<file path="src/rtl/dmem_io_bridge.sv">
// dmem_io_bridge: memory-mapped I/O bridge on the core data-memory port.
// The top 16 bytes of the data address space (IO_BASE) are decoded into an
// output FIFO (TXDATA), a status register (STATUS) and an optional cycle
// counter (CYCLES). All other accesses pass straight through to the RAM.
// Optional feature: define IO_CYCLE_CNT_EN to build the 32-bit cycle counter;
// without it CYCLES reads as 0 and stores to it are ignored.
module dmem_io_bridge #(
    parameter int              DATA_W  = 32,
    parameter int              ADDR_W  = 10,
    parameter int              DEPTH   = 8,
    parameter logic [ADDR_W-1:0] IO_BASE = 'h3F0
) (
    input  logic              CLK,
    input  logic              RST,
    input  logic              MemWrite,
    input  logic              MemRead,
    input  logic [ADDR_W-1:0] address,
    input  logic [DATA_W-1:0] write_data,
    output logic [DATA_W-1:0] read_data,
    output logic              ram_MemWrite,
    output logic              ram_MemRead,
    input  logic [DATA_W-1:0] ram_read_data,
    output logic [DATA_W-1:0] out_data,
    output logic              out_valid,
    input  logic              out_ready,
    output logic              overflow
);

    localparam int PW = $clog2(DEPTH);
    localparam int CW = PW + 1;

    localparam logic [1:0] REG_TXDATA = 2'd0;
    localparam logic [1:0] REG_STATUS = 2'd1;
    localparam logic [1:0] REG_CYCLES = 2'd2;

    logic [DATA_W-1:0] r_mem [DEPTH];
    logic [PW-1:0]     r_wr_ptr;
    logic [PW-1:0]     r_rd_ptr;
    logic [CW-1:0]     r_count;
    logic              r_overflow;

    logic              w_io_sel;
    logic [1:0]        w_reg;
    logic              w_full;
    logic              w_empty;
    logic              w_tx_wr;
    logic              w_push;
    logic              w_pop;
    logic              w_drop;
    logic              w_ovf_clr;
    logic [DATA_W-1:0] w_status;
    logic [DATA_W-1:0] w_cycles;
    logic              w_unused;

    // Byte-lane bits never matter for word-sized I/O registers.
    assign w_unused  = ^address[1:0];

    assign w_io_sel  = (address[ADDR_W-1:4] == IO_BASE[ADDR_W-1:4]);
    assign w_reg     = address[3:2];
    assign w_full    = (r_count == CW'(DEPTH));
    assign w_empty   = (r_count == '0);

    // Full is judged on the pre-edge count, so a same-cycle pop cannot
    // rescue a store that arrives while full.
    assign w_tx_wr   = MemWrite & w_io_sel & (w_reg == REG_TXDATA);
    assign w_push    = w_tx_wr & ~w_full;
    assign w_drop    = w_tx_wr & w_full;
    assign w_pop     = out_valid & out_ready;
    assign w_ovf_clr = MemWrite & w_io_sel & (w_reg == REG_STATUS) & write_data[10];

    assign ram_MemWrite = MemWrite & ~w_io_sel;
    assign ram_MemRead  = MemRead & ~w_io_sel;

    assign out_valid = ~w_empty;
    assign out_data  = r_mem[r_rd_ptr];
    assign overflow  = r_overflow;

    // STATUS layout: overflow at bit 10, empty 9, full 8, count in [7:0].
    always_comb begin
        w_status     = '0;
        w_status[10] = r_overflow;
        w_status[9]  = w_empty;
        w_status[8]  = w_full;
        w_status[7:0] = 8'(r_count);
    end

    // FIFO storage: written on accepted pushes only, deliberately not reset.
    always_ff @(posedge CLK) begin
        if (w_push) begin
            r_mem[r_wr_ptr] <= write_data;
        end
    end

    // FIFO pointers and occupancy; pointers wrap naturally at DEPTH.
    always_ff @(posedge CLK) begin
        if (RST) begin
            r_wr_ptr <= '0;
            r_rd_ptr <= '0;
            r_count  <= '0;
        end else begin
            if (w_push) r_wr_ptr <= r_wr_ptr + 1'b1;
            if (w_pop)  r_rd_ptr <= r_rd_ptr + 1'b1;
            case ({w_push, w_pop})
                2'b10:   r_count <= r_count + 1'b1;
                2'b01:   r_count <= r_count - 1'b1;
                default: r_count <= r_count;
            endcase
        end
    end

    // Sticky overflow flag; a drop in the same cycle beats a clear.
    always_ff @(posedge CLK) begin
        if (RST) begin
            r_overflow <= 1'b0;
        end else if (w_drop) begin
            r_overflow <= 1'b1;
        end else if (w_ovf_clr) begin
            r_overflow <= 1'b0;
        end
    end

`ifdef IO_CYCLE_CNT_EN
    logic [31:0] r_cycles;
    logic        w_cyc_clr;

    assign w_cyc_clr = MemWrite & w_io_sel & (w_reg == REG_CYCLES);
    assign w_cycles  = DATA_W'(r_cycles);

    // Free-running cycle counter; a store to CYCLES restarts it from zero.
    always_ff @(posedge CLK) begin
        if (RST) begin
            r_cycles <= '0;
        end else if (w_cyc_clr) begin
            r_cycles <= '0;
        end else begin
            r_cycles <= r_cycles + 32'd1;
        end
    end
`else
    assign w_cycles = '0;
`endif

    // Load data mux: RAM outside the window, register map inside it.
    always_comb begin
        read_data = '0;
        if (!w_io_sel) begin
            read_data = ram_read_data;
        end else begin
            case (w_reg)
                REG_STATUS: read_data = w_status;
                REG_CYCLES: read_data = w_cycles;
                default:    read_data = '0;
            endcase
        end
    end

endmodule
</file>
<file path="config.mk">
export PLATFORM = ihp-sg13g2
export DESIGN_NAME = dmem_io_bridge
export DESIGN_NICKNAME = d
export VERILOG_FILES = /design/src/rtl/dmem_io_bridge.sv
export SDC_FILE = /design/constraint.sdc
export NUM_CORES = 1
export LEC_CHECK = 0
export ABC_AREA = 1
export ABC_CLOCK_PERIOD_IN_PS = 3700
export BUFFER_PORTS_ARGS = -buffer_cell sg13g2_buf_2
export CORE_ASPECT_RATIO = 0.8
export CORE_MARGIN = 24
export CORE_UTILIZATION = 30
export DETAILED_ROUTE_END_ITERATION = 6
export PLACE_DENSITY = 0.48
export SYNTH_ARGS = -nofsm -noshare
export SYNTH_HDL_FRONTEND = slang
export SYNTH_SLANG_ARGS = --single-unit
</file>
<file path="constraint.sdc">
create_clock -name CLK -period 3.7 [get_ports CLK]
set_input_delay 0.555 -clock CLK [delete_from_list [all_inputs] [get_ports CLK]]
set_output_delay 0.555 -clock CLK [all_outputs]
set_load 0.01 [all_outputs]
</file>
Word-level counts from Yosys, hierarchy flattened:

Memory sizes are Yosys's and may differ from the RTL's. A register that Yosys moved wholly into a read port is not among the register bits.
Index checks and enable logic that the tools add are counted.

* register bits after elaboration: 11
* RAM bits: 256
* bits of input ports: 79
* word-level logic and storage cells: 39
* memories: 1

Memories
* r_mem: depth 8, bits a word 32, read ports 1, clocked after Yosys merged registers in 1, write ports 1, line 36 `logic [DATA_W-1:0] r_mem [DEPTH];`

* add/sub/neg operators: 4
* equality and inequality tests: 5
* multiplexer cells: 9
* bitwise logic cells: 12
* reductions and logical operators: 4

Operators by type and width (count)
* 32-bit 2-to-1 mux: 1
* 11-bit 2-to-1 mux: 1
* 1-bit AND: 9
* 4-bit one-hot mux with 2 select lines: 1
* 3-bit by 1-bit adder with 3-bit output, second input constant: 2
* 6-bit == test, second input constant: 1
* 3-bit 2-to-1 mux: 2
* 4-bit by 1-bit adder with 4-bit output, second input constant: 1
* 2-bit by 1-bit == test with 1-bit output, second input constant: 2
* 4-bit == test, second input constant: 1
* 4-bit zero test: 1
* 1-bit 2-to-1 mux: 4
* 2-bit nonzero test: 2
* 4-bit by 1-bit subtractor with 4-bit output, second input constant: 1
* 1-bit inverter: 3
* 2-bit == test, second input constant: 1
* 2-bit zero test: 1

Longest topological paths before layout:

Gate-level depths: netlist (run 1).

* depth in word-level cells: 6
* gate-level depth with buffers: 13
* gate-level depth less buffers: 11

Worst setup path before layout (run 1):

Ideal clock, no wire load.

* path type: input port to output port
* from: input address[7]
* to: output ram_MemWrite
* arrival time: 1.190 ns
* data required time: 3.145 ns
* setup slack: 1.955 ns
* stages: 5
* buffers on the path: 2
* cell sequence: nand2_1 nor3_2 buf_1 buf_1 nor2_1

* longest elaborated chain between the ends: 3

Ends and longest elaborated chain
* start, declared: line 17 `input logic [ADDR_W-1:0] address,`
* 6-bit == test: line 58 `assign w_io_sel = (address[ADDR_W-1:4] == IO_BASE[ADDR_W-1:4]);`
* 1-bit inverter: line 71 `assign ram_MemWrite = MemWrite & ~w_io_sel;`
* 1-bit AND: line 71
* end, declared: line 20 `output logic ram_MemWrite,`

Every way passes these cells.

==> results.json, run 1 <==
{
  "p_per_area_mw_per_mm2": 259.3,
  "cp_max_fo": 8,
  "ir_worst_vdd_v": 0.003272,
  "drt_wl_total_um": 48440,
  "period_minus_slack_ns": 2.561,
  "cpMaxStageDelayCell": "dfrbpq_1",
  "post-cts-setup-buffer-count": 0,
  "syn-instance-count": 1469,
  "fp.dieArea_mm2": 0.1077,
  "insertedDiodeCount": 0,
  "yosys.area_share.xor_xnor_pct": 0.1852,
  "worst_slew_pin_slew_ns": 0.5112,
  "synth_area_mm2": 0.02351,
  "clk_path_buf_depth": 3,
  "yosysUniqueCellTypes": 23,
  "synth_mux_area_share_pct": 2.469,
  "ctsResizeCount": 0,
  "p_leak_uw": 3.119,
  "fin_crit_sh_pct": 69.23,
  "crit_family": "buffers and inverters",
  "grt_pass1_wl_um": 74390,
  "cts_tree": "done",
  "htree_levels": 3,
  "max_freq_ghz": 0.3904,
  "critical_path_buf_inv_count": 6,
  "crit_arrival_ns": 2.01,
  "gr-total-overflow": 0,
  "syn2layout_area_growth_pct": 23.21,
  "rsz0062_at_grt": "false",
  "drtPass1Iterations": 4,
  "whs_endpoint": "r_mem[1][27]",
  "hp-class": "flip-flop to flip-flop",
  "setup_viol": 0,
  "dp_hpwl_um": 36730,
  "wl_per_cell_um": 24.55,
  "drtIter0Drc": 381,
  "min_from": "r_mem[1][27]",
  "hold_viol": 0,
  "yosysSeqAreaShare_pct": 56.25,
  "layout_setup_ws_ns": 1.139,
  "ctsHoldBuffers": 0,
  "start_kind": "flip-flop",
  "place.gp.congestion": 0.4861,
  "tap_cells": 0,
  "antenna_found_initial": 0,
  "slew_headroom_pct": 79.61,
  "initial_core_util_pct": 30.58,
  "grt_usage_pct": 5.823,
  "synth_comb_area_leader": "compound AO/OA/AOI/OAI gates",
  "cts_buffers": 43,
  "clock-sinks": 270,
  "crit_type": "flip-flop to output port",
  "critical_path.max_stage_delay_ns": 0.26,
  "vias": 10696,
  "avgSynthCellArea_um2": 16.01,
  "worstReg2RegEnd": "r_mem[1][7]",
  "synthSimpleGateAreaFrac_pct": 13.22,
  "status": "completed",
  "portBuffers": 144,
  "ff2ff_setup_slack_ns": 1.69,
  "min_path_cells": 2,
  "post_drt_via_cell_ratio": 5.421,
  "drive_above_1_share_pct": 10.29,
  "cts_root_buf": "buf_16",
  "finalPower_uw": 7512,
  "die_w_um": 361,
  "io_pins": 147,
  "cts.clk_slew.worst_paths_ns": 0.03,
  "ys_ff_latch": 270,
  "core_area_mm2": 0.07689,
  "finClkSkew_ns": 0.006944,
  "r2r_cells": 11,
  "path_cells": "inv_1 -> buf_1 -> buf_1 -> buf_1 -> buf_1 -> o21ai_1 -> o21ai_1 -> mux2_1 -> buf_2",
  "cp.required_ns": 3.14,
  "pre_cts_ws_ns": 1.096,
  "rows": 65,
  "r2r-start": "r_count[0]",
  "synth_compound_area_share_pct": 20.41,
  "grt_pass1_vias": 11119,
  "maxCapViolations": 0,
  "cp-end-kind": "output port",
  "drc": 0,
  "grt_max_degree": 9,
  "final_nets": 2047,
  "drv_slew": 0,
  "synth_warnings": 1,
  "die_h_um": 298.4,
  "detail-route-antenna-nets": 0,
  "clk_latency_ns": 0.27,
  "setup_tns_ns": 0,
  "cpMostUsedCell": "buf_1",
  "drv_fanout": 0
}
==> how the worst max path moves through the flow <==
stage                     slack [ns]  startpoint           end  cells past startpoint
final                           1.14   flip-flop  out_data[23]                      9
after global placement          1.11  address[4]  r_mem[1][13]                     13
after detailed placement        1.10  address[4]   r_mem[1][7]                     12
after floorplan                 1.95  address[7]  ram_MemWrite                      5
after global routing            0.88   flip-flop  out_data[24]                     10
after CTS                       1.05   flip-flop  out_data[24]                     10
==> stage by stage <==
stage          instance area (um^2)  cells  utilization, %  hold WS (ns)
2_1_floorplan                 25470   1738               -        0.2567
3_3_place_gp                  26740   1923           34.78        0.2718
3_5_place_dp                  26740   1923           34.78        0.2811
4_1_cts                       28970   1973           37.68        0.2893
5_1_grt                       28970   1973           37.68        0.2977
6_report                      28970   1973           37.68        0.2852
==> worst reg2reg max path: stages (launching register included) <==
cell,delay (ns)
dfrbpq_1,0.23
nor2_1,0.07
nand3_1,0.06
nand3_1,0.25
inv_2,0.09
nand2_2,0.07
inv_2,0.05
nand3_1,0.36
buf_1,0.24
buf_2,0.18
buf_1,0.16
o21ai_1,0.11
==> registers in the layout, summed over array words and instances, names as in the netlist, named ones only <==
register and cells:
r_mem 256, r_count 4, r_rd_ptr 3, r_wr_ptr 3
overflow 1
==> cells in the final DEF, fill, tap and decap left out <==
master and n:
o21ai_1 460, nand2_1 278, dfrbpq_1 270, tiehi 270, buf_1 148, buf_2 145, inv_1 111, nor2_1 81
a21oi_1 69, buf_16 49, mux2_1 32, nor2b_1 30, nand3_1 9, nor3_1 6, inv_2 3, xnor2_1 3
nand2_2 2, nor3_2 1, nor2_2 1, nor2b_2 1, nor4_1 1, nand2b_1 1, nand3b_1 1, buf_4 1
==> synthesized netlist by cell type <==
library cell	count	area [um^2]
o21ai_1	460	4173
nand2_1	278	2018
dfrbpq_1	270	13230
inv_1	111	604.2
nor2_1	81	587.9
a21oi_1	69	626.0
buf_1	52	377.4
buf_4	43	624.2
mux2_1	32	580.6
nor2b_1	30	272.2
buf_2	14	127.0
nand3_1	9	81.65
nor3_1	6	54.43
xnor2_1	3	43.55
inv_2	2	14.52
nand2_2	2	21.77
nand2b_1	1	9.072
nand3b_1	1	12.70
nor2_2	1	10.89
nor2b_2	1	12.70
nor3_2	1	16.33
nor4_1	1	10.89
tiehi	1	7.258
==> power by group <==
part	switching, uW	internal (uW)
registers	24.3	4030
clock network	930	1930
logic	390	213
==> per-layer routing <==
| metal | routed length (um) | GRT usage, % | vias to the layer above |
|---|---|---|---|
| Metal2 | 25900 | 13.82 | 4826 |
| Metal3 | 22050 | 9.814 | 64 |
| Metal5 | 7 | 0 | - |
| Metal4 | 480 | 0.05092 | 2 |
| Metal1 | - | - | 5804 |
==> layout make-up <==
| cell class | count | area, um^2 |
|---|---|---|
| multi-input combinational | 976 | 8531 |
| sequential | 270 | 13230 |
| fill | 4986 | 47920 |
| tie | 270 | 1960 |
| timing repair buffer | 294 | 2404 |
| clock buffer | 49 | 2223 |
| inverter | 113 | 618.7 |
| clock inverter | 1 | 7.258 |
==> cell families after synthesis <==
group	after synthesis
xor gates and xnor gates	3
muxes	32
DFF	270
and+or+nand+nor	412
other	1
buffers and inverters	222
AOI/OAI and AO/OA	529
Power figures use the tool's default switching activity.
==> run 2, diff against run 1 <==
--- a/config.mk
+++ b/config.mk
@@ -6,13 +6,13 @@
 export NUM_CORES = 1
 export LEC_CHECK = 0
 export ABC_AREA = 1
-export ABC_CLOCK_PERIOD_IN_PS = 3700
+export ABC_CLOCK_PERIOD_IN_PS = 2300
 export BUFFER_PORTS_ARGS = -buffer_cell sg13g2_buf_2
 export CORE_ASPECT_RATIO = 0.8
 export CORE_MARGIN = 24
 export CORE_UTILIZATION = 30
 export DETAILED_ROUTE_END_ITERATION = 6
-export PLACE_DENSITY = 0.48
+export PLACE_DENSITY = 0.5
 export SYNTH_ARGS = -nofsm -noshare
 export SYNTH_HDL_FRONTEND = slang
 export SYNTH_SLANG_ARGS = --single-unit
==> constraint.sdc (replaced) <==
create_clock -name CLK -period 2.3 [get_ports CLK]
set_input_delay 0.345 -clock CLK [delete_from_list [all_inputs] [get_ports CLK]]
set_output_delay 0.345 -clock CLK [all_outputs]
set_load 0.01 [all_outputs]
==> results.json, run 2 (same netlist as run 1, synthesis figures left out) <==
{
  "clk_latency_ns": 0.27,
  "htree_levels": 3,
  "slew_headroom_pct": 86.30,
  "max_freq_ghz": 0.4883,
  "top_register": "r_mem",
  "grt_pass1_vias": 11248,
  "cp.required_ns": 1.96,
  "antenna_found_initial": 0,
  "final_common_cell": "o21ai_1",
  "multi_input_area_mm2": 0.008531,
  "mostFrequentLayoutCells": "o21ai_1 (460), nand2_1 (278), dfrbpq_1 (270), tiehi (270), buf_2 (159)",
  "die_h_um": 298.4,
  "crit_type": "flip-flop to output port",
  "setup_tns_ns": 0,
  "pwr-share-comb_pct": 8.2,
  "initial_core_util_pct": 30.58,
  "cp-end-kind": "output port",
  "drv_slew": 0,
  "start_kind": "flip-flop",
  "drt_wl_total_um": 49120,
  "vias": 10657,
  "crit_arrival_ns": 1.70,
  "netSwitchingFraction_pct": 17.85,
  "status": "completed",
  "hp-class": "input pin to flip-flop",
  "place.gp.congestion": 0.4924,
  "ir_worst_vdd_v": 0.006105,
  "ctsHoldBuffers": 0,
  "clock-sinks": 270,
  "io_pins": 147,
  "fp.dieArea_mm2": 0.1077,
  "final_nets": 2071,
  "maxCapViolations": 0,
  "cts.clk_slew.worst_paths_ns": 0.02,
  "fin_crit_sh_pct": 89.05,
  "post-cts-setup-buffer-count": 0,
  "core_area_mm2": 0.07689,
  "clk_path_buf_depth": 3,
  "power.internal_uw": 9941,
  "reg_top3": "r_mem (256), r_count (4)",
  "finalInstanceArea_mm2": 0.02923,
  "drv_fanout": 0,
  "n_fill_cell": 4948,
  "drtPass1Iterations": 4,
  "grt_max_degree": 9,
  "portBuffers": 144,
  "tap_cells": 0,
  "ctsResizeCount": 0,
  "cts_buffers": 43,
  "cts_tree": "done",
  "dp_hpwl_um": 37830,
  "syn2layout_area_growth_pct": 24.33,
  "post_drt_via_cell_ratio": 5.337,
  "pwr-share-seq_pct": 53.9,
  "worst_slew_pin_slew_ns": 0.3434,
  "rsz0062_at_grt": "false",
  "largest_reg_flops": 256,
  "drtIter0Drc": 333,
  "power_frac_clock_pct": 37.9,
  "grt_usage_pct": 5.898,
  "p_per_area_mw_per_mm2": 414.0,
  "cts_root_buf": "buf_16",
  "gr-total-overflow": 0,
  "period_minus_slack_ns": 2.048,
  "insertedDiodeCount": 0,
  "finClkSkew_ns": 0.005319,
  "detail-route-antenna-nets": 0,
  "cp_max_fo": 8,
  "hold_viol": 0,
  "setup_viol": 0,
  "drc": 0,
  "grt_pass1_wl_um": 75480,
  "power_switching_uw": 2160,
  "p_leak_uw": 3.110,
  "rows": 65,
  "drive_above_1_share_pct": 11.12,
  "wl_per_cell_um": 24.60,
  "die_w_um": 361,
  "place_area_mm2": 0.02700,
  "seq_area_mm2": 0.01323
}
==> run 2: cell count changes in the layout (fill, tap and decap cells not counted), sizes merged <==
cell,delta
buf,+24
==> run 2: per-layer routing <==
| metal | wire, um | part of all wire [%] | GRT usage (%) |
|---|---|---|---|
| Metal2 | 25780 | 52 | 13.49 |
| Metal4 | 593 | 1.2 | 0.02742 |
| Metal3 | 22750 | 46 | 10.36 |
| Metal5 | 0 | 0 | 0 |
==> run 2: final cells by class <==
class                   instances  area share [%]
clock buffers                  49           7.603
clock inverters                 1         0.02483
inverters                     113           2.116
multi-input cells             976           29.18
flip-flops and latches        270           45.25
tie cells                     270           6.703
repair buffers                318           9.124
==> run 2: metrics by stage <==
step / total power (uW) / setup slack, ns / hold slack, ns / instances / utilization, %
after floorplan: 7200 / 0.9277 / 0.2567 / 1738 / -
after global placement: 7563 / 0.4225 / 0.2711 / 1947 / 35.12
after detailed placement: 7573 / 0.4022 / 0.2810 / 1947 / 35.12
after CTS: 12190 / 0.1574 / 0.2255 / 1997 / 38.02
after global routing: 12490 / 0.03311 / 0.2350 / 1997 / 38.02
final: 12100 / 0.2519 / 0.2596 / 1997 / 38.02
==> run 2: critical path: stages, from the launching register on <==
cell	delay [ns]
dfrbpq_1	0.25
inv_1	0.18
buf_1	0.22
buf_4	0.17
buf_1	0.15
a21oi_1	0.09
o21ai_1	0.07
o21ai_1	0.07
mux2_1	0.13
buf_2	0.09
==> run 2: worst paths after layout <==
path,startpoint,to,slack (ns),depth (start not counted)
worst min-delay path,RST,overflow,0.26,2
worst max-delay path,flip-flop,out_data[11],0.25,9
worst max register to register,r_count[0],r_mem[2][24],0.68,8
worst min register to register,r_mem[2][12],r_mem[2][12],0.28,2
==> run 2: power groups by stage <==
stage                     clock network (uW)  registers, uW  logic, uW
after floorplan                            0           6550        652
after global placement                     0           6570        991
after detailed placement                   0           6570        999
after CTS                               4660           6520       1000
after global routing                    4840           6530       1130
final                                   4590           6520        994
==> run 3, diff against run 2 <==
--- a/config.mk
+++ b/config.mk
@@ -11,8 +11,10 @@
 export CORE_ASPECT_RATIO = 0.8
 export CORE_MARGIN = 24
 export CORE_UTILIZATION = 30
+export CTS_CLUSTER_SIZE = 4
 export DETAILED_ROUTE_END_ITERATION = 6
 export PLACE_DENSITY = 0.5
+export SLEW_MARGIN = 20
 export SYNTH_ARGS = -nofsm -noshare
 export SYNTH_HDL_FRONTEND = slang
 export SYNTH_SLANG_ARGS = --single-unit
==> constraint.sdc (replaced) <==
create_clock -name CLK -period 2.3 [get_ports CLK]
set_input_delay 0.345 -clock CLK [delete_from_list [all_inputs] [get_ports CLK]]
set_output_delay 0.345 -clock CLK [all_outputs]
set_load 0.05 [all_outputs]
==> results.json, run 3 (same netlist as run 1, synthesis figures left out) <==
{
  "rsz0062_at_grt": "false",
  "hold_viol": 0,
  "n_fill_cell": 4780,
  "drtIter0Drc": 426,
  "gr-total-overflow": 0,
  "portBuffers": 144,
  "insertedDiodeCount": 0,
  "status": "finished, violations left",
  "io_pins": 147,
  "clk_path_buf_depth": 3,
  "tap_cells": 0,
  "utilization_pct": 40.80,
  "drtPass1Iterations": 4,
  "start_kind": "flip-flop",
  "setup_viol": 0,
  "crit_arrival_ns": 1.70,
  "syn2layout_area_growth_pct": 33.42,
  "cts_root_buf": "buf_16",
  "hp-class": "input pin to flip-flop",
  "clk_latency_ns": 0.32,
  "violations": "max-fanout violations",
  "wl_metal4_um": 429,
  "fin_crit_sh_pct": 88.78,
  "cp_max_fo": 8,
  "route.metal3.wl_um": 23310,
  "grt_max_degree": 17,
  "wl_per_cell_um": 24.45,
  "drc": 0,
  "worst_slew_pin_slew_ns": 0.3437,
  "ctsHoldBuffers": 0,
  "detail-route-antenna-nets": 0,
  "drv_fanout": 1,
  "final_common_cell": "o21ai_1",
  "maxCapViolations": 0,
  "grt_usage_pct": 6.015,
  "dp_hpwl_um": 37530,
  "drv_slew": 0,
  "crit_type": "flip-flop to output port",
  "grt_pass1_wl_um": 76560,
  "ctsResizeCount": 0,
  "vias": 10952,
  "cp-end-kind": "output port",
  "cp.required_ns": 1.96,
  "post_drt_via_cell_ratio": 5.361,
  "core_area_mm2": 0.07689,
  "wl_metal2_um": 26210,
  "die_w_um": 361,
  "place.gp.congestion": 0.4865,
  "cpMaxStageDelayCell": "buf_1",
  "antenna_found_initial": 0,
  "drive_above_1_share_pct": 13.31,
  "cts_tree": "done",
  "final_nets": 2111,
  "p_leak_uw": 3.042,
  "period_minus_slack_ns": 2.042,
  "post-cts-setup-buffer-count": 0,
  "finClkSkew_ns": 0.009003,
  "reg_top3": "r_mem (256), r_count (4)",
  "p_per_area_mw_per_mm2": 505.7,
  "max_freq_ghz": 0.4897,
  "slew_headroom_pct": 86.29,
  "cpMostUsedCell": "buf_1",
  "mostFrequentLayoutCells": "o21ai_1 (460), nand2_1 (278), dfrbpq_1 (270), tiehi (270), buf_2 (162)",
  "top_register": "r_mem",
  "path_cells": "buf_1 -> buf_1 -> buf_1 -> nor2_1 -> o21ai_1 -> mux2_1 -> buf_2",
  "fp.dieArea_mm2": 0.1077,
  "initial_core_util_pct": 30.58,
  "drt_wl_total_um": 49960,
  "clock-sinks": 270,
  "critical_path.max_stage_delay_ns": 0.25,
  "cts.clk_slew.worst_paths_ns": 0.02,
  "ir_worst_vdd_v": 0.03087,
  "rows": 65,
  "setup_tns_ns": 0,
  "die_h_um": 298.4,
  "cts_buffers": 85,
  "largest_reg_flops": 256,
  "grt_pass1_vias": 11414,
  "htree_levels": 4,
  "hold_ws_ns": 0.2200
}
==> run 3: cell type report <==
cell class / count / area [um^2] / share of cell area (%)
Timing Repair Buffer: 316 / 2625 / 8.369
Tie cell: 270 / 1960 / 6.246
Inverter: 113 / 620.5 / 1.978
Clock buffer: 97 / 4400 / 14.03
Sequential cell: 270 / 13230 / 42.16
Multi-Input combinational cell: 976 / 8531 / 27.20
Clock inverter: 1 / 7.258 / 0.02313
==> run 3: worst paths after layout <==
check                               endpoint   startpoint  slack, ns  cells past startpoint
worst max register to register  r_mem[4][13]   r_count[0]       0.67                      8
worst min register to register     flip-flop  r_rd_ptr[2]       0.28                      1
worst min-delay path                overflow          RST       0.22                      2
worst max-delay path            out_data[11]    flip-flop       0.26                      7
==> run 3: metrics by stage <==
stage / std cells / setup WS [ns] / cell area [um^2] / power (uW)
final: 2043 / 0.2580 / 31370 / 15870
after global routing: 2043 / 0.01093 / 31370 / 16300
after CTS: 2043 / 0.09651 / 31370 / 15940
after detailed placement: 1945 / 0.3428 / 26960 / 7718
after global placement: 1945 / 0.3670 / 26960 / 7712
after floorplan: 1738 / 0.7979 / 25470 / 7339
==> run 3: routing by layer <==
layer / vias up / global-route usage [%] / share of wire, %
Metal3: 82 / 10.39 / 47
Metal1: 5955 / - / -
Metal2: 4915 / 14.01 / 52
Metal5: - / 0 / 0
Metal4: 0 / 0 / 0.86
==> run 3: worst max-delay path: cells and delay by family, from the launching register on <==
kind	cells	cell delay [ns]
AND/OR/NAND/NOR	1	0.08
AO/OA/AOI/OAI	1	0.10
multiplexers	1	0.13
flip-flops	1	0.24
buffers and inverters	4	0.83
==> run 3: report_power, final <==
part | internal, uW | switching, uW
combinational | 368 | 776
clock | 6090 | 2100
sequential | 6480 | 42.6
